--- config.mk ---
export PLATFORM = ihp-sg13g2
export DESIGN_NAME = change_dispenser_flat
export DESIGN_NICKNAME = d
export VERILOG_FILES = /design/src/rtl/change_dispenser_pkg.sv /design/src/rtl/change_dispenser_if.sv /design/src/rtl/change_dispenser_coin_select.sv /design/src/rtl/change_dispenser.sv /design/src/flat_wrapper.sv
export SDC_FILE = /design/constraint.sdc
export NUM_CORES = 1
export LEC_CHECK = 0
export ABC_AREA = 0
export BUFFER_PORTS_ARGS = -buffer_cell sg13g2_buf_4
export CAP_MARGIN = 20
export CORE_MARGIN = 30
export CORE_UTILIZATION = 50
export DETAILED_ROUTE_END_ITERATION = 12
export HOLD_SLACK_MARGIN = 0.03
export PLACE_DENSITY = 0.75
export SETUP_SLACK_MARGIN = 0.05
export SLEW_MARGIN = 20
export SYNTH_ARGS = -nofsm -noshare
export SYNTH_HDL_FRONTEND = slang
export SYNTH_SLANG_ARGS = --single-unit
--- constraint.sdc ---
create_clock -name clock -period 3.1 [get_ports clock]
set_input_delay 0.31 -clock clock [delete_from_list [all_inputs] [get_ports clock]]
set_output_delay 0.31 -clock clock [all_outputs]
set_load 0.01 [all_outputs]
--- src/rtl/change_dispenser_pkg.sv ---
// Shared types and constants for the change dispenser.
// Coin encodings double as the output code driven on the coin bus.
// Default inventory is what reset restores.
package change_pkg;

  typedef enum logic [2:0] {
    COIN_NONE = 3'b000,
    COIN_CIR  = 3'b001,
    COIN_TRI  = 3'b011,
    COIN_PENT = 3'b101
  } coin_t;

  typedef enum logic [1:0] {
    IDLE,
    DISPENSE,
    DONE
  } state_t;

  localparam int unsigned PENT_VAL = 5;
  localparam int unsigned TRI_VAL  = 3;
  localparam int unsigned CIR_VAL  = 1;

  localparam logic [1:0] INV_DEFAULT = 2'd3;

endpackage

--- src/rtl/change_dispenser_if.sv ---
// Handshake, restock and status bundle of the change dispenser.
// master = the environment driving requests and coin_ready.
// slave  = the dispenser itself.
interface change_dispenser_if #(
  parameter int AMT_W = 4
);

  logic             load;
  logic [1:0]       load_pent;
  logic [1:0]       load_tri;
  logic [1:0]       load_cir;
  logic             start;
  logic [AMT_W-1:0] amount;
  logic             coin_valid;
  logic [2:0]       coin;
  logic             coin_ready;
  logic             busy;
  logic             done;
  logic [AMT_W-1:0] remaining;
  logic             exact;
  logic             timeout;
  logic [1:0]       pent_left;
  logic [1:0]       tri_left;
  logic [1:0]       cir_left;

  modport master (
    output load, load_pent, load_tri, load_cir, start, amount, coin_ready,
    input  coin_valid, coin, busy, done, remaining, exact, timeout,
           pent_left, tri_left, cir_left
  );

  modport slave (
    input  load, load_pent, load_tri, load_cir, start, amount, coin_ready,
    output coin_valid, coin, busy, done, remaining, exact, timeout,
           pent_left, tri_left, cir_left
  );

endinterface

--- src/rtl/change_dispenser_coin_select.sv ---
// Greedy coin picker: largest in-stock coin not exceeding rem.
// Purely combinational, zero latency.
// No handshake; the caller decides when the pick is consumed.
module coin_select
  import change_pkg::*;
#(
  parameter int AMT_W = 4
) (
  input  logic [AMT_W-1:0] rem_i,
  input  logic [1:0]       pent_i,
  input  logic [1:0]       tri_i,
  input  logic [1:0]       cir_i,
  output coin_t            coin_o,
  output logic [AMT_W-1:0] rem_next_o
);

  // Priority pick; the count and rem guards mean no underflow is possible.
  always_comb begin
    coin_o     = COIN_NONE;
    rem_next_o = rem_i;
    if (rem_i >= AMT_W'(PENT_VAL) && pent_i != 2'd0) begin
      coin_o     = COIN_PENT;
      rem_next_o = rem_i - AMT_W'(PENT_VAL);
    end else if (rem_i >= AMT_W'(TRI_VAL) && tri_i != 2'd0) begin
      coin_o     = COIN_TRI;
      rem_next_o = rem_i - AMT_W'(TRI_VAL);
    end else if (rem_i >= AMT_W'(CIR_VAL) && cir_i != 2'd0) begin
      coin_o     = COIN_CIR;
      rem_next_o = rem_i - AMT_W'(CIR_VAL);
    end
  end

endmodule

--- src/rtl/change_dispenser.sv ---
// Change dispenser: holds coin inventory, pays out owed change one coin per handshake.
// Latency: start to done = accepted coins + stalled cycles + 2 (2 when nothing fits).
// Backpressure: coin held stable while coin_ready is low; optional stall abort via CHANGE_TIMEOUT_EN.
module change_dispenser
  import change_pkg::*;
#(
  parameter int AMT_W       = 4,
  parameter int TIMEOUT_CYC = 15
) (
  input logic               clock,
  input logic               reset,
  change_dispenser_if.slave bus
);

  state_t           state_q, state_d;
  logic [AMT_W-1:0] rem_q, rem_d;
  logic [1:0]       pent_q, pent_d;
  logic [1:0]       tri_q, tri_d;
  logic [1:0]       cir_q, cir_d;
  logic [AMT_W-1:0] remaining_q, remaining_d;
  logic             exact_q, exact_d;

  coin_t            sel_coin;
  logic [AMT_W-1:0] sel_rem;
  logic             coin_vld;

`ifdef CHANGE_TIMEOUT_EN
  localparam int CNT_W = $clog2(TIMEOUT_CYC + 1);
  logic [CNT_W-1:0] stall_q, stall_d;
  logic             timeout_q, timeout_d;
  logic             stall_hit;

  // The current stalled cycle is the one that brings the count to the limit.
  assign stall_hit = (stall_q == CNT_W'(TIMEOUT_CYC - 1));
`endif

  coin_select #(.AMT_W(AMT_W)) u_coin_select (
    .rem_i      (rem_q),
    .pent_i     (pent_q),
    .tri_i      (tri_q),
    .cir_i      (cir_q),
    .coin_o     (sel_coin),
    .rem_next_o (sel_rem)
  );

  // Next-state, datapath updates and the coin handshake.
  always_comb begin
    state_d     = state_q;
    rem_d       = rem_q;
    pent_d      = pent_q;
    tri_d       = tri_q;
    cir_d       = cir_q;
    remaining_d = remaining_q;
    exact_d     = exact_q;
    coin_vld    = 1'b0;
`ifdef CHANGE_TIMEOUT_EN
    stall_d     = stall_q;
    timeout_d   = timeout_q;
`endif
    case (state_q)
      IDLE: begin
        // Restock beats a simultaneous start, which is simply dropped.
        if (bus.load) begin
          pent_d = bus.load_pent;
          tri_d  = bus.load_tri;
          cir_d  = bus.load_cir;
        end else if (bus.start) begin
          rem_d   = bus.amount;
          state_d = DISPENSE;
`ifdef CHANGE_TIMEOUT_EN
          stall_d   = '0;
          timeout_d = 1'b0;
`endif
        end
      end
      DISPENSE: begin
        if (sel_coin == COIN_NONE) begin
          // Results are captured on the way into DONE so they line up with the done pulse.
          state_d     = DONE;
          remaining_d = rem_q;
          exact_d     = (rem_q == '0);
        end else begin
          coin_vld = 1'b1;
          if (bus.coin_ready) begin
            rem_d = sel_rem;
            case (sel_coin)
              COIN_PENT: pent_d = pent_q - 2'd1;
              COIN_TRI:  tri_d  = tri_q - 2'd1;
              COIN_CIR:  cir_d  = cir_q - 2'd1;
              default:   ;
            endcase
`ifdef CHANGE_TIMEOUT_EN
            stall_d = '0;
          end else if (stall_hit) begin
            // Abort: the stalled coin stays in stock and in remaining.
            state_d     = DONE;
            timeout_d   = 1'b1;
            remaining_d = rem_q;
            exact_d     = (rem_q == '0);
          end else begin
            stall_d = stall_q + 1'b1;
`endif
          end
        end
      end
      DONE: begin
        state_d = IDLE;
      end
      default: begin
        state_d = IDLE;
      end
    endcase
  end

  // State and datapath registers with synchronous reset.
  always_ff @(posedge clock) begin
    if (reset) begin
      state_q     <= IDLE;
      rem_q       <= '0;
      pent_q      <= INV_DEFAULT;
      tri_q       <= INV_DEFAULT;
      cir_q       <= INV_DEFAULT;
      remaining_q <= '0;
      exact_q     <= 1'b0;
`ifdef CHANGE_TIMEOUT_EN
      stall_q     <= '0;
      timeout_q   <= 1'b0;
`endif
    end else begin
      state_q     <= state_d;
      rem_q       <= rem_d;
      pent_q      <= pent_d;
      tri_q       <= tri_d;
      cir_q       <= cir_d;
      remaining_q <= remaining_d;
      exact_q     <= exact_d;
`ifdef CHANGE_TIMEOUT_EN
      stall_q     <= stall_d;
      timeout_q   <= timeout_d;
`endif
    end
  end

  // Outside DISPENSE the picker still sees stale rem, so the coin code is gated.
  assign bus.coin_valid = coin_vld;
  assign bus.coin       = coin_vld ? sel_coin : COIN_NONE;
  assign bus.busy       = (state_q != IDLE);
  assign bus.done       = (state_q == DONE);
  assign bus.remaining  = remaining_q;
  assign bus.exact      = exact_q;
  assign bus.pent_left  = pent_q;
  assign bus.tri_left   = tri_q;
  assign bus.cir_left   = cir_q;

`ifdef CHANGE_TIMEOUT_EN
  assign bus.timeout = timeout_q;
`else
  // No stall limit in this build; a non-negative limit makes this a constant 0.
  localparam logic TIMEOUT_TIE = (TIMEOUT_CYC < 0);
  assign bus.timeout = TIMEOUT_TIE;
`endif

endmodule

--- src/flat_wrapper.sv ---
// flat-port wrapper written by rule: the top's interface ports become plain ports
module change_dispenser_flat import change_pkg::*;
#(
  parameter int AMT_W       = 4,
  parameter int TIMEOUT_CYC = 15
)
  (clock, reset, bus_load, bus_load_pent, bus_load_tri, bus_load_cir, bus_start, bus_amount, bus_coin_ready, bus_coin_valid, bus_coin, bus_busy, bus_done, bus_remaining, bus_exact, bus_timeout, bus_pent_left, bus_tri_left, bus_cir_left);
  change_dispenser_if #(.AMT_W(AMT_W)) bus_i ();
  input logic clock;
  input logic reset;
  input wire logic [$bits(bus_i.load)-1:0] bus_load;
  input wire logic [$bits(bus_i.load_pent)-1:0] bus_load_pent;
  input wire logic [$bits(bus_i.load_tri)-1:0] bus_load_tri;
  input wire logic [$bits(bus_i.load_cir)-1:0] bus_load_cir;
  input wire logic [$bits(bus_i.start)-1:0] bus_start;
  input wire logic [$bits(bus_i.amount)-1:0] bus_amount;
  input wire logic [$bits(bus_i.coin_ready)-1:0] bus_coin_ready;
  output wire logic [$bits(bus_i.coin_valid)-1:0] bus_coin_valid;
  output wire logic [$bits(bus_i.coin)-1:0] bus_coin;
  output wire logic [$bits(bus_i.busy)-1:0] bus_busy;
  output wire logic [$bits(bus_i.done)-1:0] bus_done;
  output wire logic [$bits(bus_i.remaining)-1:0] bus_remaining;
  output wire logic [$bits(bus_i.exact)-1:0] bus_exact;
  output wire logic [$bits(bus_i.timeout)-1:0] bus_timeout;
  output wire logic [$bits(bus_i.pent_left)-1:0] bus_pent_left;
  output wire logic [$bits(bus_i.tri_left)-1:0] bus_tri_left;
  output wire logic [$bits(bus_i.cir_left)-1:0] bus_cir_left;
  assign bus_i.load = bus_load;
  assign bus_i.load_pent = bus_load_pent;
  assign bus_i.load_tri = bus_load_tri;
  assign bus_i.load_cir = bus_load_cir;
  assign bus_i.start = bus_start;
  assign bus_i.amount = bus_amount;
  assign bus_i.coin_ready = bus_coin_ready;
  assign bus_coin_valid = bus_i.coin_valid;
  assign bus_coin = bus_i.coin;
  assign bus_busy = bus_i.busy;
  assign bus_done = bus_i.done;
  assign bus_remaining = bus_i.remaining;
  assign bus_exact = bus_i.exact;
  assign bus_timeout = bus_i.timeout;
  assign bus_pent_left = bus_i.pent_left;
  assign bus_tri_left = bus_i.tri_left;
  assign bus_cir_left = bus_i.cir_left;
  change_dispenser #(.AMT_W(AMT_W), .TIMEOUT_CYC(TIMEOUT_CYC)) u_core (.clock(clock), .reset(reset), .bus(bus_i));
endmodule
--- ihp-sg13g2_excerpts/config.mk ---
# From ihp-sg13g2/config.mk (excerpt)
# The design's config.mk overrides what is set with ?=.
export DONT_USE_CELLS += \
sg13g2_lgcp_1 \
sg13g2_sighold \
sg13g2_slgcp_1 \
sg13g2_dfrbp_2
export MIN_ROUTING_LAYER    ?= Metal2
export MAX_ROUTING_LAYER    ?= Metal5
--- ihp-sg13g2_excerpts/tech.lef ---
# From ihp-sg13g2/lef/sg13g2_tech.lef (excerpt)
LAYER Metal1
  TYPE ROUTING ;
  DIRECTION HORIZONTAL ;
  PITCH 0.42 ;
  WIDTH 0.16 ;
END Metal1
LAYER Metal2
  TYPE ROUTING ;
  DIRECTION VERTICAL ;
  PITCH 0.48 ;
  WIDTH 0.20 ;
END Metal2
LAYER Metal3
  TYPE ROUTING ;
  DIRECTION HORIZONTAL ;
  PITCH 0.42 ;
  WIDTH 0.20 ;
END Metal3
LAYER Metal4
  TYPE ROUTING ;
  DIRECTION VERTICAL ;
  PITCH 0.48 ;
  WIDTH 0.20 ;
END Metal4
LAYER Metal5
  TYPE ROUTING ;
  DIRECTION HORIZONTAL ;
  PITCH 0.42 ;
  WIDTH 0.20 ;
END Metal5
# From ihp-sg13g2/lef/sg13g2_stdcell.lef (excerpt)
SITE CoreSite
  CLASS CORE ;
  SIZE 0.48 BY 3.78 ;
END CoreSite
--- ihp-sg13g2_excerpts/setRC.tcl ---
# From ihp-sg13g2/setRC.tcl (excerpt)
# kohm/um and pF/um, for estimates until the routed wires are extracted.
set_layer_rc -layer Metal2 -resistance 2.53519E-03 -capacitance 1.69121E-04
set_layer_rc -layer Metal3 -resistance 1.54329E-03 -capacitance 1.82832E-04
set_layer_rc -layer Metal4 -resistance 6.31424E-04 -capacitance 1.66454E-04
set_layer_rc -layer Metal5 -resistance 6.84051E-04 -capacitance 8.57431E-05
set_wire_rc -signal -resistance 2.07259E-03 -capacitance 1.73072E-04
set_wire_rc -clock -resistance 2.48603E-03 -capacitance 1.44812E-04
--- ihp-sg13g2_excerpts/cells.lib ---
/* An excerpt, not the whole library; the values are those that the flow read. It holds, for a
   selection of cell families, the type with the most total area after synthesis of run 1. Some
   cells of the worst setup path after synthesis of run 1 are included. Delay tables are given for
   some arcs of that path, cut to the rows and columns near its slews and loads. Where several
   tables fit an arc's edges, the slowest sets its delay; tables that set no delay on this path are
   left out. Further tables are examples, with their first few index points only. Everything else is
   left out. */
/* ihp-sg13g2/lib/sg13g2_stdcell_typ_1p20V_25C.lib */
library (sg13g2_stdcell_typ_1p20V_25C) {
  delay_model : table_lookup;
  capacitive_load_unit (1,pf);
  leakage_power_unit : "1pW";
  time_unit : "1ns";
  voltage_unit : "1V";
  nom_temperature : 25;
  nom_voltage : 1.2;
  operating_conditions (sg13g2_stdcell_typ_1p20V_25C) {
    process : 1;
    temperature : 25;
    voltage : 1.2;
  }
  power_lut_template (POWER_7x7ds1) {
    variable_1 : input_transition_time;
    variable_2 : total_output_net_capacitance;
  }
  lu_table_template (TIMING_DELAY_7x7ds1) {
    variable_1 : input_net_transition;
    variable_2 : total_output_net_capacitance;
  }
  power_lut_template (passive_POWER_7x1ds1) {
    variable_1 : input_transition_time;
  }
  cell (sg13g2_a21oi_1) {
    area : 9.072;
    cell_leakage_power : 114.477;
    pin (Y) {
      direction : "output";
      function : "!((A1*A2)+B1)";
      max_capacitance : 0.3;
      internal_power () {
        related_pin : "B1";
        rise_power (POWER_7x7ds1) {
          index_1 ("0.0186, 0.0966, 0.174");
          index_2 ("0.001, 0.0234, 0.039");
          values ( \
            "0.00220478, 0.00264468, 0.0026041", \
            "0.00214634, 0.00240001, 0.00244723", \
            "0.00229774, 0.00232475, 0.00238325" \
          );
        }
      }
    }
    pin (A1) {
      direction : "input";
      capacitance : 0.00301392;
    }
    pin (A2) {
      direction : "input";
      capacitance : 0.00304949;
    }
    pin (B1) {
      direction : "input";
      capacitance : 0.00287829;
    }
  }
  cell (sg13g2_buf_8) {
    area : 23.5872;
    pin (X) {
      direction : "output";
      function : "A";
      max_capacitance : 2.4;
      timing () {
        related_pin : "A";
        timing_sense : positive_unate;
        timing_type : combinational;
        cell_fall (TIMING_DELAY_7x7ds1) {
          index_1 ("0.0186, 0.0966");
          index_2 ("0.001, 0.1872");
          values ( \
            "0.0630408, 0.128584", \
            "0.100198, 0.166951" \
          );
        }
      }
    }
    pin (A) {
      direction : "input";
      capacitance : 0.00856578;
    }
  }
  cell (sg13g2_dfrbpq_1) {
    area : 48.9888;
    cell_leakage_power : 510.516;
    pin (Q) {
      direction : "output";
      function : "IQ";
      max_capacitance : 0.3;
      timing () {
        related_pin : "CLK";
        timing_sense : non_unate;
        timing_type : rising_edge;
        cell_fall (TIMING_DELAY_7x7ds1) {
          index_1 ("0.0186, 0.0966");
          index_2 ("0.001, 0.0234");
          values ( \
            "0.154285, 0.209118", \
            "0.191894, 0.246853" \
          );
        }
      }
    }
    pin (CLK) {
      direction : "input";
      capacitance : 0.00276968;
      internal_power () {
        rise_power (passive_POWER_7x1ds1) {
          index_1 ("0.0186, 0.0966");
          values ( \
            "0.0110468, 0.0106605" \
          );
        }
      }
    }
    pin (D) {
      direction : "input";
      capacitance : 0.00141962;
    }
    pin (RESET_B) {
      direction : "input";
      capacitance : 0.00508666;
    }
    ff (IQ,IQN) {
      clear : "RESET_B'";
      clocked_on : "CLK";
      next_state : "D";
    }
  }
  cell (sg13g2_nor2_1) {
    area : 7.2576;
    cell_leakage_power : 82.9235;
    pin (Y) {
      direction : "output";
      function : "!(A+B)";
      max_capacitance : 0.3;
    }
    pin (A) {
      direction : "input";
      capacitance : 0.00304068;
    }
    pin (B) {
      direction : "input";
      capacitance : 0.00291906;
    }
  }
  cell (sg13g2_o21ai_1) {
    area : 9.072;
    cell_leakage_power : 126.64;
    pin (Y) {
      direction : "output";
      function : "!((A1+A2)*B1)";
      max_capacitance : 0.3;
      timing () {
        related_pin : "B1";
        timing_sense : negative_unate;
        timing_type : combinational;
        when : "(!A1 * A2)";
        cell_rise (TIMING_DELAY_7x7ds1) {
          index_1 ("0.0186, 0.0966");
          index_2 ("0.001, 0.0234, 0.039");
          values ( \
            "0.0262113, 0.103863, 0.156151", \
            "0.049992, 0.147256, 0.200681" \
          );
        }
      }
    }
    pin (A1) {
      direction : "input";
      capacitance : 0.00337155;
    }
    pin (A2) {
      direction : "input";
      capacitance : 0.0033406;
    }
    pin (B1) {
      direction : "input";
      capacitance : 0.00320963;
    }
  }
  cell (sg13g2_or4_1) {
    area : 14.5152;
    pin (X) {
      direction : "output";
      function : "(A+B+C+D)";
      max_capacitance : 0.3;
      timing () {
        related_pin : "B";
        timing_sense : positive_unate;
        timing_type : combinational;
        cell_fall (TIMING_DELAY_7x7ds1) {
          index_1 ("0.0186, 0.0966");
          index_2 ("0.001, 0.0234, 0.039");
          values ( \
            "0.181325, 0.268258, 0.309495", \
            "0.207851, 0.294941, 0.336359" \
          );
        }
      }
    }
    pin (A) {
      direction : "input";
      capacitance : 0.00258785;
    }
    pin (B) {
      direction : "input";
      capacitance : 0.00249715;
    }
    pin (C) {
      direction : "input";
      capacitance : 0.00246439;
    }
    pin (D) {
      direction : "input";
      capacitance : 0.00238229;
    }
  }
}
* The excerpt's cells in the synthesized netlist of run 1
** Cells by type
- dfrbpq_1 :: count 17, area of all instances 832.8 µm²
- a21oi_1 :: count 16, area of all instances 145.2 µm²
- o21ai_1 :: count 16, area of all instances 145.2 µm²
- nor2_1 :: count 13, area of all instances 94.3 µm²
- buf_8 :: count 2, area of all instances 47.2 µm²
- or4_1 :: count 3, area of all instances 43.5 µm²
- other types (22) :: count 89, area of all instances 854.5 µm²
- all cells :: count 156, area of all instances 2162.7 µm²

* Slew, load and delay along the worst setup path after synthesis of run 1
Ideal clock, no wire load.
** Start of the path
- Path kind :: register to output
- Launch clock arrival :: 0.0000 ns
** Arc by arc
- dfrbpq_1 :: arc CLK to Q, edges rise to fall, input slew 0.0000 ns, load 0.0146 pF, arc delay 0.1785 ns
- buf_8 :: arc A to X, edges fall to fall, input slew 0.0533 ns, load 0.0307 pF, arc delay 0.0901 ns
- or4_1 :: arc B to X, edges fall to fall, input slew 0.0281 ns, load 0.0060 pF, arc delay 0.2038 ns
- o21ai_1 :: arc B1 to Y, edges fall to rise, input slew 0.0516 ns, load 0.0172 pF, arc delay 0.0983 ns
- nand3_1 :: arc B to Y, edges rise to fall, input slew 0.2049 ns, load 0.0055 pF, arc delay 0.1342 ns
- and2_1 :: arc B to X, edges fall to fall, input slew 0.0921 ns, load 0.0122 pF, arc delay 0.1242 ns
- buf_1 :: arc A to X, edges fall to fall, input slew 0.0492 ns, load 0.0100 pF, arc delay 0.0880 ns
** At the end point
- Arrival :: 0.9171 ns
- Data required time :: 2.7900 ns
- Path slack :: 1.8729 ns

==> results of run 1 <==
[logic make-up (layout without fill, tap and decap cells)]
family | Yosys count | count (layout)
buffers and inverters | 20 | 54
AND/OR/NAND/NOR | 71 | 71
flip-flops | 17 | 17
XOR/XNOR | 1 | 1
other | 2 | 18
multiplexers | 2 | 2
AO/OA/AOI/OAI | 43 | 43
[worst max-delay path by stage]
| stage | endpoint | slack [ns] | startpoint | cells after the start |
|---|---|---|---|---|
| global placement | bus_coin_valid | 1.69 | u_core.rem_q[0] | 6 |
| CTS | bus_coin_valid | 1.49 | u_core.rem_q[0] | 6 |
| finish | bus_coin_valid | 1.48 | u_core.rem_q[0] | 6 |
| detailed placement | u_core.bus.remaining[1] | 1.67 | u_core.bus.tri_left[0] | 5 |
| global route | bus_coin_valid | 1.39 | u_core.rem_q[1] | 6 |
| floorplan | bus_coin[0] | 1.87 | u_core.rem_q[0] | 6 |
[cell usage after synthesis (all sizes together)]
cell	count	share of area (%)
a21oi	16	6.7
nor2	13	4.4
a221oi	3	2.0
nand3b	3	1.8
dfrbpq	17	39
nor3	7	2.9
and4	1	0.67
nand4	3	1.5
nand2	10	3.4
tiehi	1	0.34
o21ai	16	6.7
and2	6	2.5
a22oi	3	1.5
nor2b	4	1.7
nand3	3	1.3
mux2	2	1.7
nor4	5	2.5
nand2b	7	2.9
tielo	1	0.34
or2	6	2.5
inv	6	1.5
a21o	5	2.9
xor2	1	0.67
buf	14	7.0
or4	3	2.0
[layer usage]
| metal | vias up | wire length (microns) | global-route usage (%) |
|---|---|---|---|
| Metal4 | 0 | 138 | 0.0880 |
| Metal5 | - | 0 | 0 |
| Metal3 | 32 | 2130 | 6.71 |
| Metal2 | 547 | 2680 | 11.0 |
| Metal1 | 636 | - | - |
[final cells by class]
cell class,count,area (sq um),area share [%]
clock buffer,5,45.4,1.68
clock inverter,3,16.3,0.604
inverter,6,32.7,1.21
multi-input combinational,117,1130,41.8
sequential,17,833,30.8
tie,18,131,4.83
timing repair buffer,40,515,19.1
[power groups by stage]
stage	logic, W	clock network [W]	registers, W
2_1_floorplan	0.0000907	0	0.000326
3_5_place_dp	0.000133	0	0.000330
5_1_grt	0.000147	0.0000994	0.000327
6_report	0.000134	0.0000882	0.000325
3_3_place_gp	0.000132	0	0.000330
4_1_cts	0.000133	0.0000905	0.000325
[through the flow]
| step | hold WS [ns] | utilization, % | instances |
|---|---|---|---|
| 6_report | 0.272 | 64.4 | 206 |
| 5_1_grt | 0.259 | 64.4 | 206 |
| 4_1_cts | 0.269 | 64.4 | 206 |
| 3_5_place_dp | 0.297 | 63.0 | 198 |
| 3_3_place_gp | 0.296 | 63.0 | 198 |
| 2_1_floorplan | 0.303 | - | 172 |
[critical path, cell delays in order, from the launching register on]
cell and delay, ns:
dfrbpq_1 0.24, o21ai_1 0.20, a21o_1 0.20, buf_1 0.16, nand3_1 0.11, and2_1 0.12
buf_4 0.08
[sequential cells by signal, summed over array words and instances (netlist names)]
| register | cells |
|---|---|
| u_core.bus.remaining | 4 |
| u_core.rem_q | 4 |
| u_core.bus.cir_left | 2 |
| u_core.bus.pent_left | 2 |
| u_core.bus.tri_left | 2 |
| u_core.state_q | 2 |
| u_core.bus.exact | 1 |
[cells in the final DEF, fill, tap and decap left out]
master,instances
a22oi_1,3
dfrbpq_1,17
o21ai_1,16
inv_1,9
nand3_1,3
nor3_1,7
nand4_1,3
mux2_1,2
a221oi_1,3
tielo,1
tiehi,17
nand2_1,10
or4_1,3
a21oi_1,16
and4_1,1
buf_4,31
nand3b_1,3
or2_1,6
xor2_1,1
nor2_1,13
and2_1,6
a21o_1,5
buf_1,9
nor4_1,5
nand2b_1,7
nor2b_1,4
buf_2,5
==> flow_metrics.tcl, run 1 <==
set metrics [dict create \
    status "completed" \
    holdBufCountCts 0 \
    die_h_microns 126 \
    h-tree-depth 2 \
    synth-compound-area-share_pct 19.9 \
    finalWirelength_microns 4940 \
    clkLatencyLatePin_ns 0.20 \
    root_buffer "buf_2" \
    hold_depth 2 \
    worstReg2RegStart "u_core.bus.tri_left[0]" \
    drc 0 \
    period_share_pct 52.1 \
    design_area_sq_mm 0.00270 \
    final_nets 220 \
    maxClockFrequency_mhz 619 \
    ant_nets 0 \
    dpl_cell_area_sq_mm 0.00264 \
    cts_buffers 5 \
    fp.dieW_microns 126 \
    antenna_found_initial 0 \
    start_util_pct 51.6 \
    worst-setup-path-type "register to primary output" \
    ios 33 \
    cp_data_arrival_time_ns 1.31 \
    synth_mux_area_share_pct 1.68 \
    grt_pass1_vias 1221 \
    synth-seq-area-share_pct 38.5 \
    hpwl_microns 4060 \
    syn_to_final_growth_pct 25.0 \
    diodes 0 \
    rr_worst_depth 5 \
    cts_tree "done" \
    routedWlPerCell_microns 24.0 \
    pre_cts_ws_ns 1.67 \
    synth_cells 156 \
    die_area_sq_mm 0.0158 \
    r2r_setup_slack_ns 1.63 \
    port_buffers 31 \
    hold_violations 0 \
    p_clk_share_pct 16.1 \
    grt_pass1_wl_microns 7540 \
    required_ns 2.79 \
    power_w 0.000547 \
    cp-start-kind "register" \
    taps 0 \
    first_pass_iters 4 \
    synth_simple_gate_area_share_pct 30.0 \
    coreArea_sq_mm 0.00419 \
    cap_violations 0 \
    power_leakage_nw 105 \
    hold_path_end "u_core.rem_q[1]" \
    fin_crit_ns 1.62 \
    synth_comb_area_leader "simple AND/OR/NAND/NOR gates" \
    cts_sinks 17 \
    p_comb_share_pct 24.4 \
    via_count 1215 \
    synth_xor_area_share_pct 0.671 \
    grt_usage_pct 4.33 \
    p_seq_share_pct 59.5 \
    p_int_w 0.000406 \
    tns_ns 0 \
    net-switching-power_w 0.000141 \
    r2r_end "u_core.bus.remaining[0]" \
    min_from "reset" \
    fillers 240 \
    netlist_area_sq_mm 0.00216 \
    ir_worst_vdd_v 0.00104 \
    vias_per_cell 5.90 \
    rows 17 \
    cts_resized 0 \
    synth_cell_types 28 \
    ys_ff_latch 17 \
    rsz0062_at_grt "no" \
    gp_congestion 0.508 \
    cp-end-kind "primary output" \
    grt_max_degree 9 \
    path_max_fanout 7 \
    slew_headroom_pct 83.3 \
    drtIter0Drc 48 \
    drv_fanout 0 \
    drv_slew 0 \
    cts_buffer_depth 2 \
    synth_area_per_cell_sq_um 13.9 \
    post-cts-setup-buffers 0 \
    finalWorstSetupSlack_ns 1.48 \
    grt_overflow_total 0 \
    ys_warn_count 1 \
    swShare_pct 25.7 \
    pwr_density_cell_mw_per_mm2 202 \
    drive_gt1_share_pct 17.5 \
    worst_clock_skew_ns 0.0130 \
    worst_slew_pin_slew_ns 0.420 \
    setup_viol 0 \
    min_path_type "primary input to register" \
    cts.reportedPaths.clkPinSlew_ns 0.07 \
]
No activity file was read; power rests on OpenSTA's default activity.
==> inputs of run 2 (changes only) <==
--- a/config.mk
+++ b/config.mk
@@ -5,14 +5,14 @@
 export SDC_FILE = /design/constraint.sdc
 export NUM_CORES = 1
 export LEC_CHECK = 0
-export ABC_AREA = 0
+export ABC_AREA = 1
 export BUFFER_PORTS_ARGS = -buffer_cell sg13g2_buf_4
 export CAP_MARGIN = 20
 export CORE_MARGIN = 30
-export CORE_UTILIZATION = 50
+export CORE_UTILIZATION = 48
 export DETAILED_ROUTE_END_ITERATION = 12
 export HOLD_SLACK_MARGIN = 0.03
-export PLACE_DENSITY = 0.75
+export PLACE_DENSITY = 0.76
 export SETUP_SLACK_MARGIN = 0.05
 export SLEW_MARGIN = 20
 export SYNTH_ARGS = -nofsm -noshare
==> constraint.sdc (replaced) <==
create_clock -name clock -period 1.3 [get_ports clock]
set_input_delay 0.13 -clock clock [delete_from_list [all_inputs] [get_ports clock]]
set_output_delay 0.13 -clock clock [all_outputs]
set_load 0.01 [all_outputs]
==> flow_metrics.tcl, run 2 <==
set metrics [dict create \
    final_common_cell "nand2_1" \
    yosysTopAreaCell "dfrbpq_1" \
    synth-seq-area-share_pct 41.4 \
    slew_headroom_pct 92.0 \
    root_buffer "buf_2" \
    period_share_pct 90.4 \
    antenna_found_initial 0 \
    netlist_area_sq_mm 0.00201 \
    cp-end-kind "primary output" \
    drc 0 \
    cp_data_arrival_time_ns 1.05 \
    worst_slew_pin_slew_ns 0.200 \
    clkLatencyLatePin_ns 0.20 \
    start_util_pct 48.7 \
    cap_violations 0 \
    power_leakage_nw 97.0 \
    grt_pass1_vias 1149 \
    cts_sinks 17 \
    hold_violations 0 \
    design_area_sq_mm 0.00278 \
    drv_fanout 0 \
    vias_per_cell 5.14 \
    crit_start "u_core.bus.tri_left[0]" \
    instances_no_fill 232 \
    min_from "reset" \
    cts_buffers 5 \
    routedWlPerCell_microns 21.1 \
    h-tree-depth 2 \
    via_count 1192 \
    taps 0 \
    grt-busiest-layer "Metal2" \
    hold_slack_ns 0.0952 \
    final_cell_mix "nand2_1 (34), buf_4 (32), nor2_1 (23)" \
    finalWirelength_microns 4890 \
    yosysTopAreaCellShare_pct 41.4 \
    cts_buffer_depth 2 \
    drv_slew 0 \
    worstReg2RegStart "u_core.state_q[0]" \
    place_inst 217 \
    die_h_microns 125 \
    pwr_density_cell_mw_per_mm2 501 \
    worst_clock_skew_ns 0.0135 \
    diodes 0 \
    status "completed" \
    final_nets 246 \
    drive_gt1_share_pct 27.2 \
    worst-setup-path-type "register to primary output" \
    required_ns 1.17 \
    fin_crit_ns 1.18 \
    cts.reportedPaths.clkPinSlew_ns 0.07 \
    cp-start-kind "register" \
    rows 17 \
    rsz0062_at_grt "yes" \
    yosys-top-cells-count "nand2_1 (35), nor2_1 (27), a21oi_1 (19)" \
    coreArea_sq_mm 0.00413 \
    first_pass_iters 4 \
    use_metal2_pct 11.2 \
    metal4_usage_pct 0 \
    ir_worst_vdd_v 0.00617 \
    ios 33 \
    ys_warn_count 1 \
    gp_congestion 0.552 \
    netlist_top_cells_area "dfrbpq_1 (41%), nand2_1 (13%), nor2_1 (9.7%)" \
    grt_overflow_total 0 \
    port_buffers 31 \
    dpl_cell_area_sq_mm 0.00262 \
    maxClockFrequency_mhz 851 \
    holdBufCountCts 0 \
    fillers 235 \
    drtIter0Drc 62 \
    syn_to_final_growth_pct 38.1 \
    ant_nets 0 \
    synth_cell_types 22 \
    path_max_fanout 5 \
    fp.dieW_microns 125 \
    synth_area_per_cell_sq_um 12.3 \
    grt_usage_pct 4.25 \
    grt_pass1_wl_microns 7280 \
    min_path_type "primary input to register" \
    grt_max_degree 9 \
    setup_viol 0 \
    ys.flop_type "dfrbpq_1" \
    use_metal3_pct 6.37 \
    synth_most_common_cell "nand2_1" \
    cts_tree "done" \
    ys_ff_latch 17 \
    hpwl_microns 4040 \
    synth_cells 164 \
    die_area_sq_mm 0.0156 \
]
==> run 2: cell count changes after synthesis, sizes merged, moves of 5 or more <==
| cell | previous run | this run |
|---|---|---|
| or2 | 6 | 0 |
| nand3 | 3 | 11 |
| nor2 | 13 | 29 |
| a21o | 5 | 0 |
| buf | 14 | 5 |
| and2 | 6 | 0 |
| nand2 | 10 | 36 |
| inv | 6 | 18 |
| nor3 | 7 | 2 |
==> run 2: worst paths after layout <==
path | end | slack, ns | cells after the start
setup / recovery | bus_coin[0] | 0.12 | 10
hold reg to reg | u_core.bus.remaining[2] | 0.29 | 2
hold / removal | u_core.state_q[0] | 0.1 | 2
setup reg to reg | u_core.bus.tri_left[1] | 0.17 | 9
==> run 2: cells by family after synthesis <==
| logic type | Yosys count | share of synthesized area (%) |
|---|---|---|
| other | 2 | 0.721 |
| DFF | 17 | 41.4 |
| AOI/OAI and AO/OA | 34 | 15.7 |
| buffers and inverters | 23 | 7.12 |
| and+or+nand+nor | 88 | 35.1 |
==> run 2: repair_timing <==
item,4_1_cts,5_1_grt
pin swaps,0,3
endpoints found under the setup margin,4,8
endpoints found under the hold margin,0,0
setup buffers,2,5
gates resized for setup,5,11
cloned,0,0
==> run 2: per-stage QoR <==
step | setup TNS, ns | power, W | setup slack (ns) | util [%]
5_1_grt | -0.00386 | 0.00146 | -0.00386 | 67.3
4_1_cts | 0 | 0.00137 | 0.0516 | 65.7
6_report | 0 | 0.00139 | 0.125 | 67.3
2_1_floorplan | 0 | 0.00101 | 0.211 | -
3_5_place_dp | 0 | 0.00116 | 0.0667 | 63.3
3_3_place_gp | 0 | 0.00115 | 0.108 | 63.3
==> run 2: worst max-delay path, stage by stage (launching register included) <==
cell and delay [ns]:
dfrbpq_2 0.21, inv_2 0.05, nand2b_2 0.05, buf_2 0.10, nand2_1 0.07, nand2_2 0.06, nor2_2 0.07, nand2_1 0.05
nand2_1 0.06, inv_2 0.04, buf_4 0.08
==> run 2: area by class of cell <==
class                           instances  area [sq um]  share of cell area [%]
Timing Repair Buffer                   49           597                    21.5
Clock inverter                          3          16.3                   0.587
Tie cell                               18           131                    4.70
Clock buffer                            5          45.4                    1.63
Sequential cell                        17           842                    30.3
Inverter                               18           105                    3.79
Multi-Input combinational cell        122          1040                    37.5
==> run 2: per-layer routing <==
layer	up-vias	wire length, microns
Metal5	-	0
Metal4	0	119
Metal3	26	2040
Metal2	513	2730
Metal1	653	-
==> run 2: power by group <==
part	total (W)	switching (W)	internal (W)
sequential	0.000800	0.0000351	0.000764
clock	0.000214	0.000131	0.0000836
combinational	0.000379	0.000207	0.000172
total	0.00139	0.000373	0.00102
